This design was run with modified .lib files in place of the original ASAP7 PDK's. Gate delays, capacitances and power were changed (see the excerpt below), so these are not the results of the original ASAP7. The PDK's .lef, .gds and wire RC files are unchanged.

==> src/rtl/instruction_fetch.sv <==
// rtl/instruction_fetch.sv - IF stage with PC, req/ack fetch, skid buffer and IF/ID register; macro IF_BRANCHREG_EN enables BR targets
module instruction_fetch #(
  parameter logic [63:0] RESET_PC = 64'h0,
  parameter logic [31:0] NOP_INSN = 32'hD503201F
) (
  input  logic        clock,
  input  logic        reset,
  input  logic        stall,
  input  logic        PCSrc,
  input  logic        Branchreg,
  input  logic [63:0] add_out,
  input  logic [63:0] read_data1,
  output logic [63:0] imem_addr,
  output logic        imem_req,
  input  logic [31:0] imem_rdata,
  input  logic        imem_ack,
  output logic [31:0] instruction,
  output logic [63:0] PC_out_IF_ID,
  output logic [63:0] PC_branch_link_out,
  output logic        valid_IF_ID
);

  typedef enum logic [1:0] {S_FETCH, S_BUFFER, S_DROP} state_e;

  state_e      state_q, state_d;
  logic [63:0] pc_q, pc_d;
  logic [63:0] redirect_pc_q, redirect_pc_d;
  logic [31:0] buf_insn_q, buf_insn_d;
  logic [63:0] buf_pc_q, buf_pc_d;
  logic [31:0] instr_q, instr_d;
  logic [63:0] pc_ifid_q, pc_ifid_d;
  logic [63:0] link_q, link_d;
  logic        valid_q, valid_d;
  logic [63:0] target;

  // Branch target is always word aligned
`ifdef IF_BRANCHREG_EN
  assign target = (Branchreg ? read_data1 : add_out) & ~64'h3;
`else
  logic unused_branchreg;
  assign unused_branchreg = ^{Branchreg, read_data1};
  assign target = add_out & ~64'h3;
`endif

  // Memory interface: no request while buffering or while in reset
  assign imem_req           = reset && (state_q != S_BUFFER);
  assign imem_addr          = pc_q;
  assign instruction        = instr_q;
  assign PC_out_IF_ID       = pc_ifid_q;
  assign PC_branch_link_out = link_q;
  assign valid_IF_ID        = valid_q;

  // Next-state logic for the fetch FSM, PC, skid buffer and IF/ID register
  always_comb begin
    state_d       = state_q;
    pc_d          = pc_q;
    redirect_pc_d = redirect_pc_q;
    buf_insn_d    = buf_insn_q;
    buf_pc_d      = buf_pc_q;
    instr_d       = instr_q;
    pc_ifid_d     = pc_ifid_q;
    link_d        = link_q;
    valid_d       = valid_q;
    case (state_q)
      S_FETCH: begin
        if (imem_ack) begin
          if (PCSrc) begin
            pc_d    = target;
            instr_d = NOP_INSN;
            valid_d = 1'b0;
          end else if (stall) begin
            buf_insn_d = imem_rdata;
            buf_pc_d   = pc_q;
            pc_d       = pc_q + 64'd4;
            state_d    = S_BUFFER;
          end else begin
            instr_d   = imem_rdata;
            pc_ifid_d = pc_q;
            link_d    = pc_q + 64'd4;
            valid_d   = 1'b1;
            pc_d      = pc_q + 64'd4;
          end
        end else if (PCSrc) begin
          // Address must stay stable until ack, so park the target
          redirect_pc_d = target;
          instr_d       = NOP_INSN;
          valid_d       = 1'b0;
          state_d       = S_DROP;
        end else if (!stall) begin
          instr_d = NOP_INSN;
          valid_d = 1'b0;
        end
      end
      S_BUFFER: begin
        if (PCSrc) begin
          pc_d    = target;
          instr_d = NOP_INSN;
          valid_d = 1'b0;
          state_d = S_FETCH;
        end else if (!stall) begin
          instr_d   = buf_insn_q;
          pc_ifid_d = buf_pc_q;
          link_d    = buf_pc_q + 64'd4;
          valid_d   = 1'b1;
          state_d   = S_FETCH;
        end
      end
      S_DROP: begin
        if (PCSrc) begin
          redirect_pc_d = target;
        end
        if (PCSrc || !stall) begin
          instr_d = NOP_INSN;
          valid_d = 1'b0;
        end
        if (imem_ack) begin
          pc_d    = PCSrc ? target : redirect_pc_q;
          state_d = S_FETCH;
        end
      end
      default: state_d = S_FETCH;
    endcase
  end

  // State registers with asynchronous active-low reset
  always_ff @(posedge clock or negedge reset) begin
    if (!reset) begin
      state_q       <= S_FETCH;
      pc_q          <= RESET_PC;
      redirect_pc_q <= 64'h0;
      buf_insn_q    <= NOP_INSN;
      buf_pc_q      <= 64'h0;
      instr_q       <= NOP_INSN;
      pc_ifid_q     <= 64'h0;
      link_q        <= 64'h0;
      valid_q       <= 1'b0;
    end else begin
      state_q       <= state_d;
      pc_q          <= pc_d;
      redirect_pc_q <= redirect_pc_d;
      buf_insn_q    <= buf_insn_d;
      buf_pc_q      <= buf_pc_d;
      instr_q       <= instr_d;
      pc_ifid_q     <= pc_ifid_d;
      link_q        <= link_d;
      valid_q       <= valid_d;
    end
  end

endmodule

==> config.mk <==
export PLATFORM = asap7
export DESIGN_NAME = instruction_fetch
export DESIGN_NICKNAME = d
export VERILOG_FILES = /design/src/rtl/instruction_fetch.sv
export SDC_FILE = /design/constraint.sdc
export NUM_CORES = 1
export LEC_CHECK = 0
export BUFFER_PORTS_ARGS = -buffer_cell BUFx2_ASAP7_75t_R
export CAP_MARGIN = 20
export CORE_MARGIN = 1
export CORE_UTILIZATION = 47
export CORNER = TC
export CTS_CLUSTER_DIAMETER = 10
export CTS_CLUSTER_SIZE = 28
export DETAILED_ROUTE_END_ITERATION = 6
export GPL_ROUTABILITY_DRIVEN = 0
export MAX_ROUTING_LAYER = M5
export PLACE_DENSITY = 0.65
export SYNTH_ARGS = -nofsm -noshare
export SYNTH_HDL_FRONTEND = slang
export SYNTH_SLANG_ARGS = --single-unit
export TC_NLDM_LIB_FILES = /design/modified/asap7sc7p5t_AO_RVT_TT_nldm_211120.lib /design/modified/asap7sc7p5t_INVBUF_RVT_TT_nldm_220122.lib /design/modified/asap7sc7p5t_OA_RVT_TT_nldm_211120.lib /design/modified/asap7sc7p5t_SIMPLE_RVT_TT_nldm_211120.lib /design/modified/asap7sc7p5t_SEQ_RVT_TT_nldm_220123.lib
==> constraint.sdc <==
# times in ps, capacitances in fF
create_clock -name clock -period 445 [get_ports clock]
set_input_delay 0 -clock clock [delete_from_list [all_inputs] [get_ports clock]]
set_output_delay 0 -clock clock [all_outputs]
set_load 2 [all_outputs]
==> asap7_excerpts/config.mk <==
# Some lines of asap7/config.mk
# A value set with ?= is a default, which the design's own settings replace.
export DONT_USE_CELLS          = *x1p*_ASAP7* *xp*_ASAP7*
export DONT_USE_CELLS          += SDF* ICG*
export IO_PLACER_H             ?= M4
export IO_PLACER_V             ?= M5
export PLACE_DENSITY ?= 0.60
export MIN_ROUTING_LAYER       ?= M2
export MIN_CLK_ROUTING_LAYER   ?= M4
export MAX_ROUTING_LAYER       ?= M7
==> asap7_excerpts/tech.lef <==
# Some lines of asap7/lef/asap7_tech_1x_201209.lef
LAYER M1
  TYPE ROUTING ;
  DIRECTION VERTICAL ;
  PITCH 0.036 ;
  WIDTH 0.018 ;
END M1
LAYER M2
  TYPE ROUTING ;
  DIRECTION HORIZONTAL ;
  WIDTH 0.018 ;
  PITCH 0.045 0.036 ;
END M2
LAYER M3
  TYPE ROUTING ;
  DIRECTION VERTICAL ;
  PITCH 0.036 ;
  WIDTH 0.018 ;
END M3
LAYER M4
  TYPE ROUTING ;
  DIRECTION HORIZONTAL ;
  PITCH 0.048 ;
  WIDTH 0.024 ;
END M4
LAYER M5
  TYPE ROUTING ;
  DIRECTION VERTICAL ;
  PITCH 0.048 ;
  WIDTH 0.024 ;
END M5
LAYER M6
  TYPE ROUTING ;
  DIRECTION HORIZONTAL ;
  PITCH 0.064 ;
  WIDTH 0.032 ;
END M6
LAYER M7
  TYPE ROUTING ;
  DIRECTION VERTICAL ;
  PITCH 0.064 ;
  WIDTH 0.032 ;
  TYPE ROUTING ;
  DIRECTION VERTICAL ;
END M7
# Some lines of asap7/lef/asap7sc7p5t_28_R_1x_220121a.lef
SITE asap7sc7p5t
  CLASS CORE ;
  SIZE 0.054 BY 0.270 ;
END asap7sc7p5t
==> asap7_excerpts/setRC.tcl <==
# Some lines of asap7/setRC.tcl
# kohm/um and fF/um, for estimates until the routed wires are extracted.
set_layer_rc -layer M2 -resistance 4.62311E-02 -capacitance 1.84542E-01
set_layer_rc -layer M3 -resistance 3.63251E-02 -capacitance 1.53955E-01
set_layer_rc -layer M4 -resistance 2.03083E-02 -capacitance 1.89434E-01
set_layer_rc -layer M5 -resistance 1.93005E-02 -capacitance 1.71593E-01
set_layer_rc -layer M6 -resistance 1.18619E-02 -capacitance 1.76146E-01
set_layer_rc -layer M7 -resistance 1.25311E-02 -capacitance 1.47030E-01
set_wire_rc -signal -resistance 3.23151E-02 -capacitance 1.73323E-01
set_wire_rc -clock -resistance 5.13971E-02 -capacitance 1.44549E-01
==> asap7_excerpts/modified/cells.lib <==
/* modified .lib: these are not the original PDK's values */
/* An excerpt, not the whole library; the values are the modified ones that the flow read. Cells:
   for some kinds of gate, the type with the most total area after synthesis of run 1. Some cells of
   the worst setup path after layout of run 1 are included. Delay tables are given for some arcs of
   that path, cut to the rows and columns near its slews and loads. Of an arc's conditions, only
   those that set its delay on the path are kept. The other tables are samples, cut to their first
   index points. Units and nominal conditions, the same in each file, are given once. Other cells,
   attributes and tables are omitted. */
/* /design/modified/asap7sc7p5t_AO_RVT_TT_nldm_211120.lib (modified) */
library (asap7sc7p5t_AO_RVT_TT_nldm_211120) {
  delay_model : table_lookup;
  capacitive_load_unit (1,ff);
  leakage_power_unit : "1pW";
  time_unit : "1ps";
  voltage_unit : "1V";
  nom_voltage : 0.7;
  lu_table_template (delay_template_7x7_x1) {
    variable_1 : input_net_transition;
    variable_2 : total_output_net_capacitance;
  }
  power_lut_template (power_template_7x7_x1) {
    variable_1 : input_transition_time;
    variable_2 : total_output_net_capacitance;
  }
  cell (AO21x1_ASAP7_75t_R) {
    area : 0.08748;
    leakage_power () {
      value : 59.4532;
    }
    pin (Y) {
      direction : output;
      function : "(A1 * A2) + (B)";
      max_capacitance : 46.08;
      timing () {
        related_pin : "B";
        timing_sense : positive_unate;
        timing_type : combinational;
        when : "(!A1 * A2)";
        cell_rise (delay_template_7x7_x1) {
          index_1 ("5, 10, 20");
          index_2 ("0.72, 1.44");
          values ( \
            "15.9516, 19.5299", \
            "17.9969, 21.5821", \
            "21.4403, 25.0364" \
          );
        }
      }
      internal_power () {
        related_pin : "B";
        when : "(!A1 * !A2)";
        rise_power (power_template_7x7_x1) {
          index_1 ("5, 10, 20");
          index_2 ("0.72, 1.44, 2.88");
          values ( \
            "0.109158, 0.113536, 0.117121", \
            "0.104665, 0.108796, 0.112512", \
            "0.100263, 0.103744, 0.108434" \
          );
        }
      }
    }
    pin (A1) {
      direction : input;
      capacitance : 0.43926;
    }
    pin (A2) {
      direction : input;
      capacitance : 0.450316;
    }
    pin (B) {
      direction : input;
      capacitance : 0.450882;
    }
  }
}
/* /design/modified/asap7sc7p5t_INVBUF_RVT_TT_nldm_220122.lib (modified) */
library (asap7sc7p5t_INVBUF_RVT_TT_nldm_211120) {
  lu_table_template (delay_template_7x7_x1) {
    variable_1 : input_net_transition;
    variable_2 : total_output_net_capacitance;
  }
  cell (BUFx2_ASAP7_75t_R) {
    area : 0.0729;
    leakage_power () {
      value : 57.2989;
    }
    pin (Y) {
      direction : output;
      function : "A";
      max_capacitance : 92.16;
      timing () {
        related_pin : "A";
        timing_sense : positive_unate;
        timing_type : combinational;
        cell_rise (delay_template_7x7_x1) {
          index_1 ("10, 20, 40");
          index_2 ("1.44, 2.88");
          values ( \
            "20.2639, 23.7789", \
            "23.7622, 27.3011", \
            "29.5631, 33.2128" \
          );
        }
      }
    }
    pin (A) {
      direction : input;
      capacitance : 0.416738;
    }
  }
  cell (BUFx3_ASAP7_75t_R) {
    area : 0.08748;
    pin (Y) {
      direction : output;
      function : "A";
      max_capacitance : 92.16;
      timing () {
        related_pin : "A";
        timing_sense : positive_unate;
        timing_type : combinational;
        cell_rise (delay_template_7x7_x1) {
          index_1 ("20, 40, 80");
          index_2 ("23.04, 46.08");
          values ( \
            "53.6373, 86.3176", \
            "59.4692, 91.9935", \
            "67.2409, 99.8399" \
          );
        }
      }
    }
    pin (A) {
      direction : input;
      capacitance : 0.49108;
    }
  }
  cell (BUFx6f_ASAP7_75t_R) {
    area : 0.1458;
    pin (Y) {
      direction : output;
      function : "A";
      max_capacitance : 184.32;
      timing () {
        related_pin : "A";
        timing_sense : positive_unate;
        timing_type : combinational;
        cell_rise (delay_template_7x7_x1) {
          index_1 ("20, 40");
          index_2 ("46.08, 92.16, 184.32");
          values ( \
            "53.2386, 86.2032, 152.135", \
            "58.779, 91.81, 157.747" \
          );
        }
      }
    }
    pin (A) {
      direction : input;
      capacitance : 0.938239;
    }
  }
  cell (INVx1_ASAP7_75t_R) {
    area : 0.04374;
    leakage_power () {
      value : 26.6026;
    }
    pin (Y) {
      direction : output;
      function : "!A";
      max_capacitance : 46.08;
      timing () {
        related_pin : "A";
        timing_sense : negative_unate;
        timing_type : combinational;
        cell_rise (delay_template_7x7_x1) {
          index_1 ("5, 10, 20");
          index_2 ("0.72, 1.44, 2.88");
          values ( \
            "8.42672, 12.0063, 19.0021", \
            "10.6132, 14.1714, 21.1217", \
            "14.1437, 18.6277, 25.8208" \
          );
        }
      }
    }
    pin (A) {
      direction : input;
      capacitance : 0.526939;
    }
  }
}
/* /design/modified/asap7sc7p5t_OA_RVT_TT_nldm_211120.lib (modified) */
library (asap7sc7p5t_OA_RVT_TT_nldm_211120) {
  lu_table_template (delay_template_7x7_x1) {
    variable_1 : input_net_transition;
    variable_2 : total_output_net_capacitance;
  }
  power_lut_template (power_template_7x7_x1) {
    variable_1 : input_transition_time;
    variable_2 : total_output_net_capacitance;
  }
  cell (OA21x2_ASAP7_75t_R) {
    area : 0.10206;
    leakage_power () {
      value : 128.032;
    }
    pin (Y) {
      direction : output;
      function : "(A1 * B) + (A2 * B)";
      max_capacitance : 92.16;
      timing () {
        related_pin : "A1";
        timing_sense : positive_unate;
        timing_type : combinational;
        cell_rise (delay_template_7x7_x1) {
          index_1 ("5, 10, 20");
          index_2 ("1.44, 2.88, 5.76");
          values ( \
            "26.0833, 30.6437, 38.5592", \
            "27.964, 32.5214, 40.427", \
            "32.0575, 36.5457, 44.4652" \
          );
        }
      }
      internal_power () {
        related_pin : "B";
        when : "(!A1 * A2)";
        rise_power (power_template_7x7_x1) {
          index_1 ("5, 10");
          index_2 ("1.44, 2.88");
          values ( \
            "0.161334, 0.16913", \
            "0.157895, 0.165456" \
          );
        }
      }
    }
    pin (A1) {
      direction : input;
      capacitance : 0.465935;
    }
    pin (A2) {
      direction : input;
      capacitance : 0.491308;
    }
    pin (B) {
      direction : input;
      capacitance : 0.481029;
    }
  }
}
/* /design/modified/asap7sc7p5t_SIMPLE_RVT_TT_nldm_211120.lib (modified) */
library (asap7sc7p5t_SIMPLE_RVT_TT_nldm_211120) {
  lu_table_template (delay_template_7x7_x1) {
    variable_1 : input_net_transition;
    variable_2 : total_output_net_capacitance;
  }
  cell (AND2x2_ASAP7_75t_R) {
    area : 0.08748;
    leakage_power () {
      value : 94.3652;
    }
    pin (Y) {
      direction : output;
      function : "(A * B)";
      max_capacitance : 92.16;
      timing () {
        related_pin : "B";
        timing_sense : positive_unate;
        timing_type : combinational;
        cell_rise (delay_template_7x7_x1) {
          index_1 ("40, 80, 160");
          index_2 ("1.44, 2.88");
          values ( \
            "30.353, 34.166", \
            "37.3623, 41.2168", \
            "46.5771, 50.6436" \
          );
        }
      }
    }
    pin (A) {
      direction : input;
      capacitance : 0.536492;
    }
    pin (B) {
      direction : input;
      capacitance : 0.584217;
    }
  }
  cell (AND3x1_ASAP7_75t_R) {
    area : 0.08748;
    pin (Y) {
      direction : output;
      function : "(A * B * C)";
      max_capacitance : 46.08;
      timing () {
        related_pin : "A";
        timing_sense : positive_unate;
        timing_type : combinational;
        cell_rise (delay_template_7x7_x1) {
          index_1 ("160, 320");
          index_2 ("2.88, 5.76");
          values ( \
            "59.7801, 72.2719", \
            "73.7972, 86.3638" \
          );
        }
      }
    }
    pin (A) {
      direction : input;
      capacitance : 0.654628;
    }
    pin (B) {
      direction : input;
      capacitance : 0.613847;
    }
    pin (C) {
      direction : input;
      capacitance : 0.613042;
    }
  }
  cell (NAND2x1_ASAP7_75t_R) {
    area : 0.08748;
    leakage_power () {
      value : 43.793;
    }
    pin (Y) {
      direction : output;
      function : "(!A) + (!B)";
      max_capacitance : 46.08;
      timing () {
        related_pin : "A";
        timing_sense : negative_unate;
        timing_type : combinational;
        cell_rise (delay_template_7x7_x1) {
          index_1 ("5, 10");
          index_2 ("0.72, 1.44, 2.88");
          values ( \
            "12.5563, 16.143, 23.1386", \
            "14.6319, 18.3363, 25.3086" \
          );
        }
      }
    }
    pin (A) {
      direction : input;
      capacitance : 0.722834;
    }
    pin (B) {
      direction : input;
      capacitance : 0.722942;
    }
  }
  cell (NOR2x1_ASAP7_75t_R) {
    area : 0.08748;
    leakage_power () {
      value : 56.6233;
    }
    pin (Y) {
      direction : output;
      function : "(!A * !B)";
      max_capacitance : 46.08;
      timing () {
        related_pin : "A";
        timing_sense : negative_unate;
        timing_type : combinational;
        cell_rise (delay_template_7x7_x1) {
          index_1 ("5, 10");
          index_2 ("0.72, 1.44, 2.88");
          values ( \
            "11.0154, 14.3454, 20.9054", \
            "12.8, 16.1562, 22.7504" \
          );
        }
      }
    }
    pin (A) {
      direction : input;
      capacitance : 0.851156;
    }
    pin (B) {
      direction : input;
      capacitance : 0.864603;
    }
  }
  cell (OR3x1_ASAP7_75t_R) {
    area : 0.08748;
    leakage_power () {
      value : 49.3933;
    }
    pin (Y) {
      direction : output;
      function : "(A) + (B) + (C)";
      max_capacitance : 46.08;
      timing () {
        related_pin : "A";
        timing_sense : positive_unate;
        timing_type : combinational;
        cell_rise (delay_template_7x7_x1) {
          index_1 ("5, 10, 20");
          index_2 ("0.72, 1.44");
          values ( \
            "10.1116, 12.4374", \
            "11.3851, 13.7065", \
            "13.5701, 15.8971" \
          );
        }
      }
    }
    pin (A) {
      direction : input;
      capacitance : 0.520528;
    }
    pin (B) {
      direction : input;
      capacitance : 0.486695;
    }
    pin (C) {
      direction : input;
      capacitance : 0.486946;
    }
  }
  cell (TIEHIx1_ASAP7_75t_R) {
    area : 0.04374;
    leakage_power () {
      value : 0.657625;
    }
    pin (H) {
      direction : output;
      function : "1";
    }
  }
  cell (XNOR2x2_ASAP7_75t_R) {
    area : 0.16038;
    leakage_power () {
      value : 99.3455;
    }
    pin (Y) {
      direction : output;
      function : "(A * B) + (!A * !B)";
      max_capacitance : 92.16;
      timing () {
        related_pin : "A";
        timing_sense : positive_unate;
        timing_type : combinational;
        when : "B";
        cell_rise (delay_template_7x7_x1) {
          index_1 ("5, 10, 20");
          index_2 ("1.44, 2.88, 5.76");
          values ( \
            "25.9192, 30.2934, 37.8053", \
            "27.2858, 31.6594, 39.1729", \
            "29.9467, 34.3058, 41.7913" \
          );
        }
      }
    }
    pin (A) {
      direction : input;
      capacitance : 0.748944;
    }
    pin (B) {
      direction : input;
      capacitance : 0.724068;
    }
  }
}
/* /design/modified/asap7sc7p5t_SEQ_RVT_TT_nldm_220123.lib (modified) */
library (asap7sc7p5t_SEQ_RVT_TT_nldm_220123) {
  lu_table_template (delay_template_7x7) {
    variable_1 : input_net_transition;
    variable_2 : total_output_net_capacitance;
  }
  power_lut_template (passive_power_template_7x1) {
    variable_1 : input_transition_time;
  }
  cell (DFFASRHQNx1_ASAP7_75t_R) {
    area : 0.37908;
    leakage_power () {
      value : 242.386;
    }
    pin (QN) {
      direction : output;
      function : "IQN";
      max_capacitance : 46.08;
      timing () {
        related_pin : "CLK";
        timing_sense : non_unate;
        timing_type : rising_edge;
        cell_rise (delay_template_7x7) {
          index_1 ("10, 20");
          index_2 ("2.88, 5.76");
          values ( \
            "56.0535, 67.9043", \
            "58.8789, 70.7255" \
          );
        }
      }
    }
    pin (CLK) {
      direction : input;
      capacitance : 0.472157;
      internal_power () {
        when : "(!D * !RESETN * !SETN * !QN)";
        rise_power (passive_power_template_7x1) {
          index_1 ("5, 10");
          values ( \
            "0.205601, 0.203363" \
          );
        }
      }
    }
    pin (D) {
      direction : input;
      capacitance : 0.572913;
    }
    pin (RESETN) {
      direction : input;
      capacitance : 0.754586;
    }
    pin (SETN) {
      direction : input;
      capacitance : 1.10104;
    }
    ff (IQN,IQNN) {
      clear : "!SETN";
      clocked_on : "CLK";
      next_state : "!D";
      preset : "!RESETN";
    }
  }
}
# results with the modified .lib
The excerpt's cells in the synthesized netlist of run 1
- instances and area (cell ; number ; total area (sq um)):
    DFFASRHQNx1 ; 385 ; 145.946
    AO21x1 ; 345 ; 30.181
    OA21x2 ; 155 ; 15.819
    INVx1 ; 353 ; 15.440
    NAND2x1 ; 166 ; 14.522
    BUFx2 ; 194 ; 14.143
    NOR2x1 ; 102 ; 8.923
    AND2x2 ; 89 ; 7.786
    OR3x1 ; 86 ; 7.523
    XNOR2x2 ; 45 ; 7.217
    AND3x1 ; 17 ; 1.487
    BUFx3 ; 11 ; 0.962
    BUFx6f ; 3 ; 0.437
    TIEHIx1 ; 1 ; 0.044
    types not in the excerpt (23) ; 489 ; 59.851
    all cells ; 2441 ; 330.281

Cell delays on the worst setup path of the routed design of run 1
With extracted wires. A load is pins plus wire; the timer also models wire resistance, so a delay can differ from the table's value at that load.
- path kind: reg-to-reg
- clock arrival at the launching flip-flop: 101.2 ps
- arc by arc (cell ; arc ; edge in and out ; wire delay to the input (ps) ; slew at the input (ps) ; output load (fF) ; cell delay (ps) ; arrival at the output (ps)):
    DFFASRHQNx1 ; CLK -> QN ; rise -> rise ; 0.0 ; 18.5 ; 3.15 ; 59.5 ; 160.7
    BUFx3 ; A -> Y ; rise -> rise ; 0.1 ; 35.4 ; 46.07 ; 79.3 ; 240.1
    AND3x1 ; A -> Y ; rise -> rise ; 6.0 ; 166.8 ; 2.98 ; 60.6 ; 306.8
    BUFx6f ; A -> Y ; rise -> rise ; 0.5 ; 35.9 ; 48.85 ; 39.1 ; 346.4
    AND2x2 ; B -> Y ; rise -> rise ; 44.4 ; 159.1 ; 0.84 ; 44.8 ; 435.6
    BUFx2 ; A -> Y ; rise -> rise ; 0.1 ; 14.4 ; 0.71 ; 20.0 ; 455.7
    AO21x1 ; B -> Y ; rise -> rise ; 0.1 ; 8.1 ; 0.55 ; 16.4 ; 472.1
    BUFx2 ; A -> Y ; rise -> rise ; 0.0 ; 15.1 ; 0.99 ; 20.9 ; 493.1
- data arrival time: 493.2 ps
- data required time: 526.3 ps
- path slack: 33.1 ps

# results with the modified .lib
==> results of run 1 <==
worst min-delay path, cell delays in order:
cell and delay [ps]:
BUFx2 16, BUFx2 19, BUFx2 25, BUFx2 25, AND4x1 17, BUFx2 18
kinds of logic after synthesis:
kind of cell              Yosys count  synth area share, %
buffers and inverters             561                 9.38
other                               1               0.0132
AOI/OAI and AO/OA                 848                 27.4
xor gates and xnor gates           59                 2.91
DFF                               385                 44.2
and+or+nand+nor                   587                 16.1
final cells by class:
type	count	area [um2]
multi-input cells	1494	153
inverters	353	15.5
flip-flops and latches	385	146
fillers	3640	274
well taps	243	7.09
repair buffers	871	65.1
clock buffers	30	8.84
clock inverters	20	6.46
tie cells	385	16.8
repair_timing:
| action | 4_1_cts | 5_1_grt |
|---|---|---|
| endpoints found under the hold margin | 344 | 0 |
| setup endpoints to repair | 0 | 0 |
| hold buffers | 499 | 0 |
through the flow:
| step | total power, mW | hold WS, ps | cells | worst slack (ps) | utilization (%) |
|---|---|---|---|---|---|
| after floorplan | 1.93 | -22.4 | 2825 | 115 | - |
| after global placement | 2.23 | 27.8 | 3232 | 72.9 | 53.0 |
| after detailed placement | 2.24 | 26.5 | 3232 | 67.8 | 53.0 |
| after CTS | 3.15 | 0.0725 | 3781 | 60.6 | 60.5 |
| after global routing | 3.27 | 0.842 | 3781 | 30.0 | 60.5 |
| final | 3.16 | 6.02 | 3781 | 33.1 | 60.5 |
power by group through the flow:
stage          Clock, mW  Combinational (mW)  Sequential, mW
4_1_cts            0.840                1.19            1.12
6_report           0.837                1.20            1.13
2_1_floorplan          0               0.856            1.08
3_5_place_dp           0                1.10            1.14
3_3_place_gp           0                1.09            1.14
5_1_grt            0.872                1.25            1.14
synth_stat cells (all sizes together) (59+ instances only):
cell type / number / area share (%)
DFFASRHQN: 385 / 44
INV: 353 / 4.7
AO21: 346 / 9.2
BUF: 208 / 4.7
NAND2: 166 / 4.4
OA21: 155 / 4.8
NOR2: 102 / 2.7
OA211: 94 / 3.3
AND2: 89 / 2.4
OR3: 86 / 2.3
OAI21: 61 / 2.2
OR4: 59 / 1.8
final timing paths:
path                          startpoint            end  slack (ps)  depth (start not counted)
max                           state_q[1]  buf_insn_q[5]          33                          7
max reg2reg                   state_q[1]  buf_insn_q[5]          33                          7
min                                stall     state_q[0]           6                          6
max in group asynchronous          reset  imem_addr[41]         300                          7
min reg2reg                imem_addr[63]  imem_addr[63]          48                          1
min in group asynchronous          reset   buf_pc_q[28]           9                          6
per-layer routing:
layer	track usage (%)	up-vias	share of wire, %
M1	-	10100	-
M7	-	-	0
M6	-	0	0
M2	35.0	15700	37
M3	27.2	2283	47
M4	3.57	236	13
M5	2.11	0	2.3
registers in the layout, indices dropped and copies added (netlist names):
register	count
instruction	32
state_q	2
buf_insn_q	32
imem_addr	64
buf_pc_q	64
PC_out_IF_ID	64
PC_branch_link_out	62
redirect_pc_q	64
valid_IF_ID	1
==> results.ini, run 1 <==
[status]
status=finished, final reports clean

[worst_setup_path]
path_cells=BUFx3 -> AND3x1 -> BUFx6f -> AND2x2 -> BUFx2 -> AO21x1 -> BUFx2
cp_max_fo=67
startpoint_type=flop
cp_common_cell=BUFx2
worstPathRequired_ps=526
worst-path-buf-inv=4
cp_top_family=buffers and inverters
arrival_ps=493
crit_type=reg -> reg
crit_path_end_kind=flop
slowest_delay_ps=79
slowest_stage=BUFx3

[power]
p_leak_nw=172
swShare_pct=40.5
powerDensity_nw_per_um2=7550
switching_power_mw=1.28
pwr-share-seq_pct=35.6
power_frac_clock_pct=26.5
pwr-share-comb_pct=37.9
peakVddDrop_mv=3.48
internal_power_mw=1.88

[placed_design]
portBuffers=324
dpl-instance-area_um2=367
dp_hpwl_um=6660

[floorplanning]
initial_utilization_pct=47.7
die_w_um=28.5
coreArea_um2=693
row_count=97
die_y_um=28.5
dieArea_um2=813
pin_count=392

[drt]
wl_m3_um=4580
routed-wl-m4_um=1270
routedWlPerCell_um=2.57
vias_per_cell=7.49
drt-initial-drc-count=741
wl_um=9700
vias=28300
wl_m2_um=3630
dr.pass1.iters=4
ant_nets=0
drc=0

[cts]
cts_tree=done
cts_sinks=385
cts-root-buf=BUFx8
postCtsSetupBuffers=0
numCtsBuffers=27
clk_path_buf_depth=3
clk_latency_ps=104
clk_pin_slew_ps=20
ctsHtreeMaxLevel=1

[sta]
setup_viol=0
max_slew_margin_pct=1.71
hold_viol_final=0
fmax_mhz=2430
setup-tns-final_ps=0
rsz0062_at_grt=no
fin_worst_skew_ps=11.8
fin_crit_ps=412
tightest_slew_ps=315
final_max_slew_viol_count=0
min_period_over_period_pct=92.6

[global_route]
grt_pass1_wl_um=14500
overflow=0
grt_pass1_vias=25000
grt_max_degree=127
gr-usage-all-layers_pct=18.0

[synth]
yosysSeqAreaShare_pct=44.2
synth_ff_type=DFFASRHQNx1
async_flop_share_pct=100
syn_area_um2=330
synth_seq_cells=385
synth.avg_cell_area_um2=0.135
ys_warn_count=1
synth_cells=2441
ys_types=37

[min_path]
hold_path.class=in -> reg

[cells_and_area]
layout_commonest_cell=BUFx2
nNetsFinal=3683
antenna_cells=0
design_area_um2=419
drive_gt1_share_pct=38.9
mostFrequentLayoutCells=BUFx2, DFFASRHQNx1, TIEHIx1
area_delta_synth_final_pct=26.9

[run]
drv_cap=0

Note: power is estimated with default switching activity, not from simulation.
==> run 2, diff against run 1 <==
clock period = 450 ps   (was 445 ps; I/O delays follow)
# results with the modified .lib
==> run 2 against run 1 <==
Effect of this change: non-clock buffer count fell by 18; critical path type unchanged; flip-flop and latch count is the same; critical path depth did not move; count of clock-buffer cells in the layout did not move; cell area shrank 0.76%; register-to-register slack got worse by 32 ps; largest power group unchanged; highest routed layer unchanged.
==> results.ini, run 2 (synthesis gave the netlist of run 1 again) <==
[cts]
clk_pin_slew_ps=19
clk_path_buf_depth=3
cts_hold_buf=485
postCtsSetupBuffers=0
cts-root-buf=BUFx8
ctsHtreeMaxLevel=1
clk_latency_ps=106
cts_tree=done
cts_sinks=385
numCtsBuffers=26

[worst_setup_path]
crit_type=reg -> reg
cp_max_fo=85
slowest_delay_ps=54
cp_top_family=simple AND/OR/NAND/NOR gates
slowest_stage=DFFASRHQNx1
cp_common_cell=OR3x1
startpoint_type=flop
ff2ff_path_depth=7
crit_path_end_kind=flop
path_cells=INVx2 -> BUFx3 -> OR3x1 -> OR3x1 -> BUFx6f -> NAND2x1 -> OA21x2
arrival_ps=530
r2r_slack_ps=0.9
worstPathRequired_ps=531
r2r-start=state_q[0]
worst-path-buf-inv=3
r2r_end=buf_pc_q[47]

[floorplanning]
coreArea_um2=693
die_w_um=28.5
dieArea_um2=813
die_y_um=28.5
pin_count=392
initial_utilization_pct=47.7
row_count=97

[drt]
highest_layer=M5
routed-wl-m4_um=1280
dr.pass1.iters=4
wl_m3_um=4560
wl_um=9680
vias_per_cell=7.50
routedWlPerCell_um=2.57
wl_m2_um=3580
drt-initial-drc-count=820
drc=0
ant_nets=0
vias=28200

[min_path]
hold_depth=6
min_to=instruction[27]
min-delay-start=imem_rdata[27]
hold_path.class=in -> reg

[power]
peakVddDrop_mv=3.56
internal_power_mw=1.85
swShare_pct=40.0
pwr-share-comb_pct=38.2
powerDensity_nw_per_um2=7440
pwr-share-seq_pct=36.1
switching_power_mw=1.24
power_frac_clock_pct=25.8
p_leak_nw=171

[placed_design]
dpl-instance-area_um2=367
dp_hpwl_um=6700
portBuffers=324

[run]
drv_cap=0

[sta]
min_period_over_period_pct=99.8
setup-tns-final_ps=0
fin_worst_skew_ps=13.2
tightest_slew_ps=317
fin_crit_ps=449
setup_viol=0
max_slew_margin_pct=0.904
final_max_slew_viol_count=0
fmax_mhz=2230
rsz0062_at_grt=no
hold_viol_final=0

[cells_and_area]
nNetsFinal=3664
multi_input_area_um2=153
antenna_cells=0
nFillCells=3665
drive_gt1_share_pct=38.6
design_area_um2=416
seqCellArea_um2=146
layout_commonest_cell=BUFx2
mostFrequentLayoutCells=BUFx2, DFFASRHQNx1, TIEHIx1
area_delta_synth_final_pct=25.9

[status]
status=finished, final reports clean

[global_route]
grt_max_degree=97
grt_pass1_vias=25100
overflow=0
gr-usage-all-layers_pct=18.0
grt_pass1_wl_um=14500

==> run 2: worst max-delay path by stage <==
| stage | from | endpoint | depth (start not counted) |
|---|---|---|---|
| finish | state_q[0] | buf_pc_q[47] | 7 |
| global placement | state_q[0] | imem_addr[42] | 6 |
| global route | state_q[0] | buf_pc_q[41] | 7 |
| floorplan | buf_pc_q[3] | PC_branch_link_out[20] | 9 |
| detailed placement | state_q[0] | PC_branch_link_out[60] | 5 |
| CTS | state_q[1] | buf_insn_q[5] | 7 |
==> run 2: per-layer routing <==
| metal | up-vias | GRT usage [%] |
|---|---|---|
| M1 | 10000 | - |
| M2 | 15600 | 34.6 |
| M3 | 2276 | 27.2 |
| M4 | 274 | 3.79 |
| M5 | 0 | 2.43 |
| M6 | 0 | - |
| M7 | - | - |
==> run 2: layout make-up <==
class                   count  share of cell area (%)
repair buffers            853                    15.4
multi-input cells        1494                    36.9
clock buffers              30                    2.15
tie cells                 385                    4.05
flip-flops and latches    385                    35.1
inverters                 353                    3.72
clock inverters            18                    1.05
well taps                 243                    1.70
==> run 2: per-stage QoR <==
| stage | power, mW | std cells | hold slack (ps) | setup slack, ps | util, % |
|---|---|---|---|---|---|
| after global placement | 2.20 | 3228 | 28.4 | 71.8 | 53.0 |
| final | 3.09 | 3761 | 5.40 | 0.948 | 60.0 |
| after floorplan | 1.91 | 2825 | -22.4 | 120 | - |
| after detailed placement | 2.22 | 3228 | 27.5 | 67.9 | 53.0 |
| after CTS | 3.08 | 3761 | 0.410 | 62.5 | 60.0 |
| after global routing | 3.20 | 3761 | 2.40 | 1.40 | 60.0 |
==> run 2: power by group through the flow <==
stage / clock network (mW) / registers [mW] / logic, mW
finish: 0.797 / 1.11 / 1.18
global route: 0.832 / 1.13 / 1.24
CTS: 0.800 / 1.11 / 1.17
detailed placement: 0 / 1.13 / 1.09
global placement: 0 / 1.12 / 1.08
floorplan: 0 / 1.06 / 0.847
==> run 2: worst min-delay path, cell delays in order <==
cell     delay, ps
BUFx2           15
BUFx2           18
BUFx2           18
BUFx2           19
AO221x1         29
OA21x2          21
==> run 3, diff against run 2 <==
CORE_ASPECT_RATIO = 0.5   (was unset)
# results with the modified .lib
==> run 3 against run 2 <==
Effect of this change: sequential power about the same; combinational power about the same; power decreased by 9.4%; cell area decreased by 2.8%; register-to-register slack improved by 40 ps; highest routed layer unchanged; first-iteration DRC count decreased by 2.2%; cell count decreased by 3.6%; worst hold slack got worse by 1.5 ps; utilization decreased by 2.0 points; largest power group unchanged; clock power decreased by 34%; sequential share of layout area increased by 1.0 points.
==> results.ini, run 3 (synthesis gave the netlist of run 1 again) <==
[sta]
hold_viol_final=0
min_period_over_period_pct=90.8
fin_crit_ps=409
final_max_slew_viol_count=0
fin_worst_skew_ps=12.1
tightest_slew_ps=241
rsz0062_at_grt=no
setup_viol=0
setup-tns-final_ps=0
fmax_mhz=2450
max_slew_margin_pct=24.6

[worst_setup_path]
r2r_end=buf_pc_q[46]
worstSetupStartpoint=state_q[0]
r2r-start=state_q[0]
cp_max_fo=89
crit_type=reg -> reg
arrival_ps=484
r2r_slack_ps=41
worstPathRequired_ps=526
crit_path_end_kind=flop
startpoint_type=flop
cp-endpoint=buf_pc_q[46]
ff2ff_path_depth=7

[global_route]
grt_pass1_vias=24900
grt_pass1_wl_um=14000
grt_max_degree=90
gr-usage-all-layers_pct=17.3
overflow=0

[cts]
numCtsBuffers=17
cts_tree=done
postCtsSetupBuffers=0
clk_path_buf_depth=3
ctsHtreeMaxLevel=1
cts_sinks=385
clk_latency_ps=99
cts-root-buf=BUFx8
clk_pin_slew_ps=35

[floorplanning]
pin_count=392
die_y_um=20.7
row_count=69
die_w_um=39.5
coreArea_um2=697
dieArea_um2=819
initial_utilization_pct=47.4

[power]
p_leak_nw=166
powerDensity_nw_per_um2=6930
total_power_mw=2.80
peakVddDrop_mv=3.36

[cells_and_area]
nFillCells=3754
multi_input_area_um2=153
mostFrequentLayoutCells=BUFx2, DFFASRHQNx1, TIEHIx1
nNetsFinal=3617
final_cells=3624
seqCellArea_um2=146
antenna_cells=0
area_delta_synth_final_pct=22.4
layout_commonest_cell=BUFx2
drive_gt1_share_pct=37.4

[run]
drv_cap=0

[placed_design]
dp.cells=3165
dp_hpwl_um=6400
portBuffers=324

[drt]
routedWlPerCell_um=2.57
drt-initial-drc-count=802
ant_nets=0
vias=27800
vias_per_cell=7.67
drc=0
dr.pass1.iters=4
wl_um=9320

[min_path]
hold_path.class=in -> reg

[status]
status=finished, final reports clean

-- run 3: cell types whose count changed in the layout (fill, tap and decap cells not counted), moves of 3 or more --
cell,change
BUFx16f,-10
BUFx2,-45
BUFx3,-4
BUFx6f,+10
CKINVDCx11,-3
INVx6,-4
-- run 3: how the worst min path moves through the flow --
stage,from,end,slack (ps),depth (start not counted)
after CTS,add_out[3],redirect_pc_q[3],0.2,6
after global placement,add_out[54],redirect_pc_q[54],32,2
after global routing,add_out[32],redirect_pc_q[32],0.2,6
final,imem_rdata[23],instruction[23],4,6
after detailed placement,add_out[37],redirect_pc_q[37],32,2
after floorplan,reset,buf_insn_q[0],-22,0
-- run 3: per-stage QoR --
stage	utilization, %	area, um2	setup WS, ps	hold WS [ps]
final	58.0	404	41.3	3.95
after global routing	58.0	404	37.1	0.200
after CTS	57.9	403	66.6	0.192
after detailed placement	52.5	366	70.2	32.2
after global placement	52.5	366	71.0	31.7
after floorplan	-	347	120	-22.4
-- run 3: report_power, final --
group | leakage, nW | total [mW] | switching, mW | internal [mW]
Clock | 3.47 | 0.527 | 0.335 | 0.191
Combinational | 105 | 1.16 | 0.599 | 0.561
Sequential | 57.5 | 1.11 | 0.188 | 0.925
-- run 3: area by class of cell --
| class | count | area share (%) |
|---|---|---|
| clock inverters | 2 | 0.166 |
| clock buffers | 17 | 1.24 |
| tie cells | 385 | 4.17 |
| repair buffers | 815 | 15.3 |
| multi-input cells | 1494 | 37.9 |
| flip-flops and latches | 385 | 36.1 |
| well taps | 173 | 1.25 |
| inverters | 353 | 3.83 |
-- run 3: worst max-delay path, stage by stage, from the launching register on --
cell	delay, ps
DFFASRHQNx1	67
INVx2	32
BUFx6f	39
OR3x1	46
OR3x1	28
BUFx6f	28
NAND2x1	45
OA21x2	36
-- run 3: what timing repair did --
item	in CTS	in global routing
hold buffers	430	10
setup endpoints to repair	0	0
hold endpoints to repair	264	10
-- run 3: routing by layer --
layer  global-route usage (%)  vias to the layer above  part of all wire, %  wire [um]
M1                          -                     9907                    -          -
M3                       28.9                     2071                   52       4820
M5                       2.53                        0                  3.3        309
M2                       30.8                    15500                   34       3190
M7                          -                        -                    0          0
M4                       2.26                      323                   11        994
M6                          -                        0                    0          0
